**src/rtl/sonic_pkg.sv**
```systemverilog
// Shared constants and the combinational x^58+x^39+1 descrambler used by the upstream path.
// descramble64 returns {descrambled word, next 58-bit history}.
package sonic_pkg;

  localparam int WORD_W  = 64;
  localparam int SCR_LEN = 58;
  localparam int SCR_TAP = 39;
  localparam int DESCR_W = WORD_W + SCR_LEN;

  // ext[j] is the wire bit j-58 positions relative to bit 0 of the current word,
  // so ext[i+58] is "now", ext[i+19] is 39 bits back, ext[i] is 58 bits back.
  function automatic logic [DESCR_W-1:0] descramble64(input logic [WORD_W-1:0]  data,
                                                      input logic [SCR_LEN-1:0] hist);
    logic [DESCR_W-1:0] ext;
    logic [WORD_W-1:0]  descr;
    ext = {data, hist};
    for (int i = 0; i < WORD_W; i++) begin
      descr[i] = ext[i+SCR_LEN] ^ ext[i+SCR_LEN-SCR_TAP] ^ ext[i];
    end
    return {descr, data[WORD_W-1:WORD_W-SCR_LEN]};
  endfunction

endpackage

```
**src/rtl/sonic_sync_fifo.sv**
```systemverilog
// Show-ahead FIFO: head is visible combinationally; when empty, head holds the last popped word.
// Push while full is ignored unless a pop happens on the same edge.
module sonic_sync_fifo #(
  parameter int WIDTH = 64,
  parameter int DEPTH = 4
) (
  input  logic             clk,
  input  logic             reset,
  input  logic             push,
  input  logic [WIDTH-1:0] push_data,
  input  logic             pop,
  output logic [WIDTH-1:0] head,
  output logic             full,
  output logic             empty
);

  localparam int AW = $clog2(DEPTH);

  logic [WIDTH-1:0] mem [DEPTH];
  logic [AW:0]      wr_ptr;
  logic [AW:0]      rd_ptr;
  logic [WIDTH-1:0] last;
  logic             do_push;
  logic             do_pop;

  assign empty   = (wr_ptr == rd_ptr);
  assign full    = (wr_ptr[AW] != rd_ptr[AW]) && (wr_ptr[AW-1:0] == rd_ptr[AW-1:0]);
  assign do_pop  = pop && !empty;
  assign do_push = push && (!full || do_pop);
  assign head    = empty ? last : mem[rd_ptr[AW-1:0]];

  always_ff @(posedge clk or posedge reset) begin
    if (reset) begin
      wr_ptr <= '0;
      rd_ptr <= '0;
      last   <= '0;
    end else begin
      if (do_push) wr_ptr <= wr_ptr + 1'b1;
      if (do_pop) begin
        rd_ptr <= rd_ptr + 1'b1;
        last   <= mem[rd_ptr[AW-1:0]];
      end
    end
  end

  // Storage needs no reset: it is only observed through head while non-empty.
  always_ff @(posedge clk) begin
    if (do_push) mem[wr_ptr[AW-1:0]] <= push_data;
  end

endmodule

```
**src/rtl/sonic_upstream_descrambler.sv**
```systemverilog
// Self-synchronising 64b descrambler behind the 40->64 gearbox; valid in at N gives data_out_valid at N+2.
// Output FIFO absorbs consumer backpressure; overflow drops are sticky. SONIC_DESCR_STATS_EN adds word_cnt/drop_cnt.
module sonic_upstream_descrambler
  import sonic_pkg::*;
#(
  parameter int WIDTH      = 64,
  parameter int FIFO_DEPTH = 4
) (
  input  logic             clk,
  input  logic             reset,
  input  logic [WIDTH-1:0] data_in,
  input  logic             data_in_valid,
  output logic [WIDTH-1:0] data_out,
  output logic             data_out_valid,
  input  logic             data_out_ready,
  output logic             overflow,
  output logic             primed
`ifdef SONIC_DESCR_STATS_EN
  ,
  output logic [31:0]      word_cnt,
  output logic [15:0]      drop_cnt
`endif
);

  logic [SCR_LEN-1:0] hist;
  logic [DESCR_W-1:0] res;
  logic [WIDTH-1:0]   descr_data;
  logic               descr_valid;
  logic               fifo_full;
  logic               fifo_empty;
  logic               pop_fire;
  logic               drop;

  assign res            = descramble64(data_in, hist);
  assign data_out_valid = !fifo_empty;
  assign pop_fire       = data_out_valid && data_out_ready;
  assign drop           = descr_valid && fifo_full && !pop_fire;

  // The first word after reset only seeds the history; its output would be garbage.
  always_ff @(posedge clk or posedge reset) begin
    if (reset) begin
      hist        <= '0;
      primed      <= 1'b0;
      descr_valid <= 1'b0;
      descr_data  <= '0;
      overflow    <= 1'b0;
    end else begin
      descr_valid <= 1'b0;
      if (data_in_valid) begin
        hist   <= res[SCR_LEN-1:0];
        primed <= 1'b1;
        if (primed) begin
          descr_valid <= 1'b1;
          descr_data  <= res[DESCR_W-1:SCR_LEN];
        end
      end
      if (drop) overflow <= 1'b1;
    end
  end

  sonic_sync_fifo #(
    .WIDTH (WIDTH),
    .DEPTH (FIFO_DEPTH)
  ) u_fifo (
    .clk       (clk),
    .reset     (reset),
    .push      (descr_valid),
    .push_data (descr_data),
    .pop       (data_out_ready),
    .head      (data_out),
    .full      (fifo_full),
    .empty     (fifo_empty)
  );

`ifdef SONIC_DESCR_STATS_EN
  always_ff @(posedge clk or posedge reset) begin
    if (reset) begin
      word_cnt <= '0;
      drop_cnt <= '0;
    end else begin
      if (pop_fire) word_cnt <= word_cnt + 32'd1;
      if (drop && (drop_cnt != 16'hFFFF)) drop_cnt <= drop_cnt + 16'd1;
    end
  end
`endif

endmodule

```
**config.mk**
```make
export PLATFORM = ihp-sg13g2
export DESIGN_NAME = sonic_upstream_descrambler
export DESIGN_NICKNAME = d
export VERILOG_FILES = /design/src/rtl/sonic_pkg.sv /design/src/rtl/sonic_sync_fifo.sv /design/src/rtl/sonic_upstream_descrambler.sv
export SDC_FILE = /design/constraint.sdc
export NUM_CORES = 1
export LEC_CHECK = 0
export ABC_AREA = 0
export BUFFER_PORTS_ARGS = -buffer_cell sg13g2_buf_4
export CORE_UTILIZATION = 50
export DETAILED_ROUTE_END_ITERATION = 10
export HOLD_SLACK_MARGIN = 0.15
export PLACE_DENSITY = 0.7
export SLEW_MARGIN = 20
export SYNTH_ARGS = -nofsm -noshare
export SYNTH_HDL_FRONTEND = slang
export SYNTH_SLANG_ARGS = --single-unit
export TNS_END_PERCENT = 20
```
**constraint.sdc**
```tcl
create_clock -name clk -period 5.45 [get_ports clk]
set_clock_uncertainty 0.15 [all_clocks]
set_input_delay 0.545 -clock clk [delete_from_list [all_inputs] [get_ports clk]]
set_output_delay 0.545 -clock clk [all_outputs]
set_load 0.03 [all_outputs]
```
**ihp-sg13g2_excerpts/config.mk**
```make
# Some lines of ihp-sg13g2/config.mk
# A value set with ?= is a default, which the design's own settings replace.
export DONT_USE_CELLS += \
sg13g2_lgcp_1 \
sg13g2_sighold \
sg13g2_slgcp_1 \
sg13g2_dfrbp_2
export CORE_MARGIN ?= 17.5
export PLACE_DENSITY ?= 0.65
export MIN_ROUTING_LAYER    ?= Metal2
export MAX_ROUTING_LAYER    ?= Metal5
```
**ihp-sg13g2_excerpts/tech.lef**
```lef
# Some lines of ihp-sg13g2/lef/sg13g2_tech.lef
LAYER Metal1
  TYPE ROUTING ;
  DIRECTION HORIZONTAL ;
  PITCH 0.42 ;
  WIDTH 0.16 ;
END Metal1
LAYER Metal2
  TYPE ROUTING ;
  DIRECTION VERTICAL ;
  PITCH 0.48 ;
  WIDTH 0.20 ;
END Metal2
LAYER Metal3
  TYPE ROUTING ;
  DIRECTION HORIZONTAL ;
  PITCH 0.42 ;
  WIDTH 0.20 ;
END Metal3
LAYER Metal4
  TYPE ROUTING ;
  DIRECTION VERTICAL ;
  PITCH 0.48 ;
  WIDTH 0.20 ;
END Metal4
LAYER Metal5
  TYPE ROUTING ;
  DIRECTION HORIZONTAL ;
  PITCH 0.42 ;
  WIDTH 0.20 ;
END Metal5
# Some lines of ihp-sg13g2/lef/sg13g2_stdcell.lef
SITE CoreSite
  CLASS CORE ;
  SIZE 0.48 BY 3.78 ;
END CoreSite
```
**ihp-sg13g2_excerpts/setRC.tcl**
```tcl
# Some lines of ihp-sg13g2/setRC.tcl
# kohm/um and pF/um, for estimates until the routed wires are extracted.
set_layer_rc -layer Metal2 -resistance 2.53519E-03 -capacitance 1.69121E-04
set_layer_rc -layer Metal3 -resistance 1.54329E-03 -capacitance 1.82832E-04
set_layer_rc -layer Metal4 -resistance 6.31424E-04 -capacitance 1.66454E-04
set_layer_rc -layer Metal5 -resistance 6.84051E-04 -capacitance 8.57431E-05
set_wire_rc -signal -resistance 2.07259E-03 -capacitance 1.73072E-04
set_wire_rc -clock -resistance 2.48603E-03 -capacitance 1.44812E-04
```
**ihp-sg13g2_excerpts/cells.lib**
```liberty
/* Excerpt of the cell library that the flow read, with its values unchanged. It holds, for a
   selection of cell families, the type with the most instances after synthesis. It also covers part
   of the worst setup path after layout. Some of that path's arcs have their delay table, in full.
   Of an arc's conditions, only those that set its delay on the path are kept. Other cells,
   attributes and tables are omitted. */
/* ihp-sg13g2/lib/sg13g2_stdcell_typ_1p20V_25C.lib */
library (sg13g2_stdcell_typ_1p20V_25C) {
  delay_model : table_lookup;
  capacitive_load_unit (1,pf);
  leakage_power_unit : "1pW";
  time_unit : "1ns";
  voltage_unit : "1V";
  nom_temperature : 25;
  nom_voltage : 1.2;
  operating_conditions (sg13g2_stdcell_typ_1p20V_25C) {
    process : 1;
    temperature : 25;
    voltage : 1.2;
  }
  lu_table_template (TIMING_DELAY_7x7ds1) {
    variable_1 : input_net_transition;
    variable_2 : total_output_net_capacitance;
  }
  cell (sg13g2_buf_1) {
    area : 7.2576;
    cell_leakage_power : 110.317;
    pin (X) {
      direction : "output";
      function : "A";
    }
    pin (A) {
      direction : "input";
      capacitance : 0.00226339;
      rise_capacitance : 0.00229273;
      fall_capacitance : 0.00223405;
    }
  }
  cell (sg13g2_dfrbpq_1) {
    area : 48.9888;
    cell_leakage_power : 510.516;
    pin (Q) {
      direction : "output";
      function : "IQ";
    }
    pin (CLK) {
      direction : "input";
      capacitance : 0.00276968;
      rise_capacitance : 0.00296935;
      fall_capacitance : 0.00253673;
    }
    pin (D) {
      direction : "input";
      capacitance : 0.00141962;
      rise_capacitance : 0.00140953;
      fall_capacitance : 0.00142972;
    }
    pin (RESET_B) {
      direction : "input";
      capacitance : 0.00508666;
      rise_capacitance : 0.00509659;
      fall_capacitance : 0.00507838;
    }
    ff (IQ,IQN) {
      clear : "RESET_B'";
      clocked_on : "CLK";
      next_state : "D";
    }
  }
  cell (sg13g2_mux2_1) {
    area : 18.144;
    cell_leakage_power : 246.339;
    pin (X) {
      direction : "output";
      function : "(!S*A0)+(S*A1)";
      timing () {
        related_pin : "S";
        timing_sense : negative_unate;
        timing_type : combinational;
        when : "(A0 * !A1)";
        cell_rise (TIMING_DELAY_7x7ds1) {
          index_1 ("0.0186, 0.0966, 0.174, 0.3294, 0.6408, 1.263, 2.5074");
          index_2 ("0.001, 0.0234, 0.039, 0.0648, 0.108, 0.18, 0.3");
          values ( \
            "0.115562, 0.184804, 0.228487, 0.300162, 0.420002, 0.619189, 0.950864", \
            "0.148863, 0.218209, 0.261906, 0.333675, 0.453421, 0.652689, 0.984593", \
            "0.169573, 0.238893, 0.282511, 0.354227, 0.473924, 0.673092, 1.00505", \
            "0.198968, 0.268352, 0.312032, 0.383808, 0.503451, 0.702602, 1.03451", \
            "0.239616, 0.309238, 0.352924, 0.424786, 0.544443, 0.743686, 1.07545", \
            "0.291374, 0.361519, 0.405289, 0.477068, 0.596893, 0.796155, 1.12786", \
            "0.354329, 0.426147, 0.46997, 0.541779, 0.661602, 0.861093, 1.19323" \
          );
        }
      }
    }
    pin (A0) {
      direction : "input";
      capacitance : 0.00278055;
      rise_capacitance : 0.00282301;
      fall_capacitance : 0.00273808;
    }
    pin (A1) {
      direction : "input";
      capacitance : 0.00288461;
      rise_capacitance : 0.0029269;
      fall_capacitance : 0.00284232;
    }
    pin (S) {
      direction : "input";
      capacitance : 0.00505031;
      rise_capacitance : 0.00509659;
      fall_capacitance : 0.00500403;
    }
  }
  cell (sg13g2_nand3b_1) {
    area : 12.7008;
    pin (Y) {
      direction : "output";
      function : "!(!A_N*B*C)";
      timing () {
        related_pin : "B";
        timing_sense : negative_unate;
        timing_type : combinational;
        cell_fall (TIMING_DELAY_7x7ds1) {
          index_1 ("0.0186, 0.0966, 0.174, 0.3294, 0.6408, 1.263, 2.5074");
          index_2 ("0.001, 0.0234, 0.039, 0.0648, 0.108, 0.18, 0.3");
          values ( \
            "0.0562315, 0.19242, 0.285745, 0.439816, 0.697499, 1.12695, 1.84265", \
            "0.0810279, 0.225939, 0.319727, 0.47418, 0.73225, 1.16213, 1.87851", \
            "0.0980159, 0.25704, 0.352557, 0.507577, 0.765987, 1.19567, 1.91296", \
            "0.121287, 0.31072, 0.413477, 0.572987, 0.832639, 1.26295, 1.97972", \
            "0.153734, 0.397579, 0.516569, 0.692803, 0.964421, 1.39853, 2.11516", \
            "0.200712, 0.527741, 0.677613, 0.888549, 1.195, 1.65775, 2.38904", \
            "0.271947, 0.712413, 0.913553, 1.18291, 1.56147, 2.09513, 2.89043" \
          );
        }
      }
    }
    pin (A_N) {
      direction : "input";
      capacitance : 0.00222256;
      rise_capacitance : 0.00225252;
      fall_capacitance : 0.00219259;
    }
    pin (B) {
      direction : "input";
      capacitance : 0.00297309;
      rise_capacitance : 0.00307879;
      fall_capacitance : 0.00286738;
    }
    pin (C) {
      direction : "input";
      capacitance : 0.00298984;
      rise_capacitance : 0.00311115;
      fall_capacitance : 0.00286853;
    }
  }
}
```
-- Word-level counts from Yosys, hierarchy flattened
Memory sizes are Yosys's and may differ from the RTL's.
Index checks and enable logic that the tools add are counted.
- add/subtract/negate cells: 2
- eq/ne operators: 3
- muxes and demuxes: 5
- bitwise logic cells: 128
- reduce and logical (&&, ||, !) cells: 10
- operators with widths (operator ; count):
    $xor A1 B1 Y1 ; 128
    $mux W64 ; 1
    $add A3 B1 Y3 const B ; 2
    $logic_and A1 B1 Y1 ; 5
    $mux W1 ; 4
    $eq A3 B3 Y1 ; 1
    $logic_not A1 Y1 ; 3
    $eq A2 B2 Y1 ; 1
    $reduce_and A2 Y1 ; 1
    $logic_or A1 B1 Y1 ; 1
    $ne A1 B1 Y1 ; 1
- flip-flop bits (word level): 195
- memory bits (writable): 256
- input port bits: 68
- logic and storage cells: 157
- memories: 1
- memory list (name ; words ; width ; read ports ; clocked after memory_dff ; write ports ; RTL line ; source):
    u_fifo.mem ; 4 ; 64 ; 1 ; 0 ; 1 ; sonic_sync_fifo.sv:19 ; logic [WIDTH-1:0] mem [DEPTH];

-- Longest topological paths before layout
- depth in word-level cells: 7
- gate-level depth with buffers: 9
- mapped depth without buffers: 4

-- Cells and area by module
A second synthesis with hierarchy kept.
- cells, all modules: 1332
- area, all modules: 37371.2 µm²
- by module, submodules not included (module ; instances ; cells an instance ; area an instance (µm²) ; sequential area each (µm²)):
    sonic_sync_fifo ; 1 ; 864 ; 26916.6 ; 15970.3
    sonic_upstream_descrambler ; 1 ; 468 ; 10454.6 ; 6123.6

-- Worst setup path before layout
No wires, ideal clock.
- kind: register to output
- start: reg u_fifo.rd_ptr[0]
- end: out data_out[10]
- arrival time: 1111 ps
- data required time: 4755 ps
- setup slack: 3644 ps
- cell stages (with the launch flop): 6
- path buffers: 3
- path through: dfrbpq_1 -> buf_4 -> buf_4 -> buf_2 -> mux4_1 -> mux2_1
- longest elaborated chain between the ends: 2
- RTL lines (element ; RTL line ; source):
    start: declaration ; sonic_sync_fifo.sv:21 ; logic [AW:0] rd_ptr;
    start signal: assignment ; sonic_sync_fifo.sv:40 ; rd_ptr <= rd_ptr + 1'b1;
    $mem_v2 Z4 W64 or $eq A3 B3 Y1 (tied branches) ; n/a ;
    $mux W64 (*) ; sonic_sync_fifo.sv:30 ; assign head = empty ? last : mem[rd_ptr[AW-1:0]];
    end: declaration ; sonic_upstream_descrambler.sv:13 ; output logic [WIDTH-1:0] data_out,
Every way passes the cells marked *; elsewhere a longest branch is shown, timed or not.

-- Worst setup path in the final report
- start: reg u_fifo.rd_ptr[0]
- end: out data_out[35]
Same word-level chain as after synthesis.

-- Cells and area after synthesis, for the excerpt's cell types
- instances and area (library cell ; count ; area (µm²)):
    dfrbpq_1 ; 451 ; 22093.9
    mux2_1 ; 442 ; 8019.6
    buf_1 ; 92 ; 667.7
    nand3b_1 ; 1 ; 12.7
    types not in the excerpt (18) ; 408 ; 7128.8
    all cells ; 1394 ; 37922.8

-- Worst setup path after layout, arc by arc
Loads are pin plus wire capacitance. Wire resistance can move a delay away from a plain table lookup.
- kind: register to output
- launch clock arrival: 0.3947 ns
- arcs (library cell ; arc ; edge in and out ; wire delay to the input (ns) ; input transition (ns) ; load capacitance (pF) ; cell delay (ns) ; arrival at the output (ns)):
    dfrbpq_1 ; CLK->Q ; rise->rise ; 0.0000 ; 0.0248 ; 0.0543 ; 0.3101 ; 0.7048
    xnor2_1 ; B->Y ; rise->rise ; 0.0006 ; 0.2242 ; 0.0041 ; 0.1412 ; 0.8466
    nand3b_1 ; B->Y ; rise->fall ; 0.0000 ; 0.0958 ; 0.0899 ; 0.6197 ; 1.4664
    buf_1 ; A->X ; fall->fall ; 0.0006 ; 0.7462 ; 0.0516 ; 0.3088 ; 1.7757
    buf_1 ; A->X ; fall->fall ; 0.0021 ; 0.1691 ; 0.0469 ; 0.2144 ; 1.9922
    buf_1 ; A->X ; fall->fall ; 0.0009 ; 0.1505 ; 0.0524 ; 0.2202 ; 2.2134
    buf_1 ; A->X ; fall->fall ; 0.0028 ; 0.1674 ; 0.0663 ; 0.2561 ; 2.4723
    mux2_1 ; S->X ; fall->rise ; 0.0014 ; 0.2093 ; 0.0070 ; 0.1948 ; 2.6686
    buf_4 ; A->X ; rise->rise ; 0.0001 ; 0.0475 ; 0.0349 ; 0.1139 ; 2.7825
- arrival time: 2.7831 ns
- data required time: 4.7550 ns
- setup slack: 1.9719 ns

==> flow_metrics.py <==
metrics = {
    "run_status": {
        "status": "complete, but fails checks",
        "violations": "fanout limit",
    },
    "timing": {
        "hold_slack_ns": 0.164,
        "finalSetupTns_ns": 0,
        "rsz0062_at_grt": "no",
        "finalSetupViolations": 0,
        "slew_headroom_pct": 70.2,
        "fin_crit_ns": 3.48,
        "maxSlewViolCount": 0,
        "drv_fanout": 1,
        "fin_crit_sh_pct": 63.8,
        "clock.fmax_ghz": 0.288,
        "hold_viol": 0,
        "worst_slew_pin_slew_ns": 0.747,
    },
    "synth": {
        "synth_top_area_share_pct": 58.3,
        "syn_area_mm2": 0.0379,
        "yosys-top-cells-area": "dfrbpq_1 58%, mux2_1 21%, mux4_1 6.4%",
        "synthFlopType": "dfrbpq_1",
        "netlist_instances": 1394,
        "yosys.area.top_type": "dfrbpq_1",
        "syn_avg_cell_area_um2": 27.2,
        "seq_area_frac_synth_pct": 58.3,
        "ys_ff_latch": 451,
        "yosysWarnings": 1,
        "synth_cell_type_count": 22,
    },
    "place": {
        "gp_congestion": 0.521,
        "dp_hpwl_mm": 50.8,
        "io_buffers": 134,
    },
    "pwr": {
        "switching_share_pct": 24.2,
        "p_comb_share_pct": 31.1,
        "p_per_area_mw_per_mm2": 327,
        "peakVddDrop_uv": 5410,
        "clkPwrFrac_pct": 22.1,
        "pwr-share-seq_pct": 46.9,
        "p_int_mw": 11.0,
        "power.leakage_nw": 2290,
        "p_switching_mw": 3.51,
    },
    "clock_network": {
        "postCtsSetupBuffers": 0,
        "clkTransAtPathRegs_ns": 0.02,
        "clockBufferDepth": 3,
        "cts_max_level": 4,
        "cts.sinks": 451,
        "cts_made_buffers": 74,
        "cts_tree": "done",
        "clk_latency_ns": 0.40,
        "cts_root_buf": "buf_8",
    },
    "floorplan": {
        "dieArea_mm2": 0.0963,
        "die_y_um": 310,
        "die_w_um": 310,
        "initial_core_util_pct": 50.7,
        "rows": 72,
        "io_pins": 135,
        "num_tap_cells": 0,
        "coreArea_mm2": 0.0749,
    },
    "layout": {
        "syn_to_final_growth_pct": 16.9,
        "fillCellCount": 3446,
        "multi_input_area_mm2": 0.0137,
        "antenna_cells": 0,
        "seq_area_mm2": 0.0221,
        "drive_above_1_share_pct": 11.8,
        "final_nets": 1916,
    },
    "route": {
        "final_antenna_net_count": 0,
        "highest_layer": "Metal4",
        "wl_per_cell_um": 35.6,
        "routed_wl_mm": 66.1,
        "wirelength_metal2_mm": 35.7,
        "vias_per_cell": 6.20,
        "dr.pass1.iters": 6,
        "drc": 0,
        "vias": 11500,
        "wl_metal4_um": 635,
        "wl_metal3_mm": 29.8,
        "drt_iter0_markers": 512,
    },
    "global_route": {
        "grt_max_degree": 17,
        "track_usage_pct": 8.94,
        "antenna_found_initial": 0,
        "grt_pass1_wl_mm": 99.8,
        "grt_pass1_vias": 13100,
        "grt_overflow": 0,
    },
    "setup_path": {
        "crit_path_end_kind": "output pin",
        "startpoint_type": "flip-flop",
        "r2r_cells": 8,
        "path_max_fanout": 8,
        "required_ns": 4.76,
        "setup.worst_path.class": "reg -> out",
        "reg2reg_to": "u_fifo.last[55]$_DFFE_PP0P_",
        "reg2reg_from": "u_fifo.rd_ptr[0]$_DFFE_PP0P_",
        "crit_path_end": "data_out[35]",
        "worstPathArrival_ns": 2.78,
        "crit_start": "u_fifo.rd_ptr[0]$_DFFE_PP0P_",
        "rrSetupSlack_ns": 2.51,
    },
    "hold_path": {
        "hold_path_depth": 1,
        "min_path_type": "reg -> reg",
    },
    "run": {
        "cap_violations": 0,
    },
}
==> cell usage after synthesis (all sizes together) (2+ instances only) <==
| cell type | number |
|---|---|
| and4 | 2 |
| buf | 151 |
| dfrbpq | 451 |
| inv | 5 |
| mux2 | 442 |
| mux4 | 64 |
| nand2 | 67 |
| nand3 | 2 |
| nand4 | 3 |
| o21ai | 64 |
| xnor2 | 71 |
| xor2 | 67 |
==> cells by family after synthesis <==
family          Yosys count  share of synthesized area, %
buf+inv                 156                          5.70
flops                   451                          58.3
xor+xnor                138                          5.28
mux                     506                          27.6
other cells               1                        0.0191
compound gates           65                          1.56
simple gates             77                          1.60
==> sequential cells by signal, summed over array words and instances, names as in the netlist <==
signal / count
descr_data: 64
descr_valid: 1
hist: 58
overflow: 1
primed: 1
u_fifo.last: 64
u_fifo.mem: 256
u_fifo.rd_ptr: 3
u_fifo.wr_ptr: 3
==> power groups by stage <==
stage	clock, mW	combinational, mW	sequential, mW
floorplan	0	3.53	6.58
global placement	0	4.50	6.79
detailed placement	0	4.55	6.83
CTS	3.21	4.59	6.80
global route	3.33	4.84	6.90
finish	3.20	4.50	6.79
==> worst min-delay path by stage <==
| stage | endpoint | slack (ns) | from |
|---|---|---|---|
| 6_report | u_fifo.last[2]$_DFFE_PP0P_ | 0.16 | u_fifo.last[2]$_DFFE_PP0P_ |
| 3_5_place_dp | u_fifo.rd_ptr[2]$_DFFE_PP0P_ | 0.13 | u_fifo.rd_ptr[2]$_DFFE_PP0P_ |
| 4_1_cts | hist[34]$_DFFE_PP0P_ | 0.16 | data_in[40] |
| 5_1_grt | hist[55]$_DFFE_PP0P_ | 0.15 | data_in[61] |
| 2_1_floorplan | u_fifo.wr_ptr[2]$_DFFE_PP0P_ | 0.12 | u_fifo.wr_ptr[2]$_DFFE_PP0P_ |
| 3_3_place_gp | u_fifo.wr_ptr[2]$_DFFE_PP0P_ | 0.13 | u_fifo.wr_ptr[2]$_DFFE_PP0P_ |
==> timing repair <==
item,in CTS,in global routing
hold buffers,2,1
hold endpoints to repair,2,1
gates resized for setup,0,0
==> layer usage <==
layer	vias to the layer above	global-route usage [%]
Metal1	5981	-
Metal2	5430	21.6
Metal3	80	14.8
Metal4	0	0.0351
Metal5	-	0
==> critical path, cell delays in order, from the launching register on <==
cell and delay, ns:
dfrbpq_1 0.31, xnor2_1 0.14, nand3b_1 0.62, buf_1 0.31, buf_1 0.21, buf_1 0.22
buf_1 0.26, mux2_1 0.19, buf_4 0.11
==> cell usage in the layout (no fill, tap or decap), drive strengths merged <==
cell and count:
dfrbpq 451, mux2 442, buf 353, tiehi 256, xnor2 71, xor2 67, nand2 67, o21ai 64
mux4 64, inv 5, nand4 3, dlygate4sd3 3, nand3 2, and4 2, or4 1, nand3b 1
or2 1, a21o 1
==> stage by stage <==
step	power, mW	worst slack (ns)	cell area (um2)	util (%)	instances
after global placement	11.3	2.43	40600	54.2	1769
after global routing	15.1	1.73	44300	59.2	1854
final	14.5	1.97	44300	59.2	1854
after detailed placement	11.4	2.36	40600	54.2	1769
after CTS	14.6	1.90	44300	59.2	1853
after floorplan	10.1	1.24	39800	-	1649
==> cell type report <==
type                    instances  area share [%]
clock buffers                  82            8.34
tie cells                     256            4.19
repair buffers                274            6.75
multi-input cells             786            30.8
inverters                       5          0.0614
flip-flops and latches        451            49.8
Power figures use the tool's default switching activity.
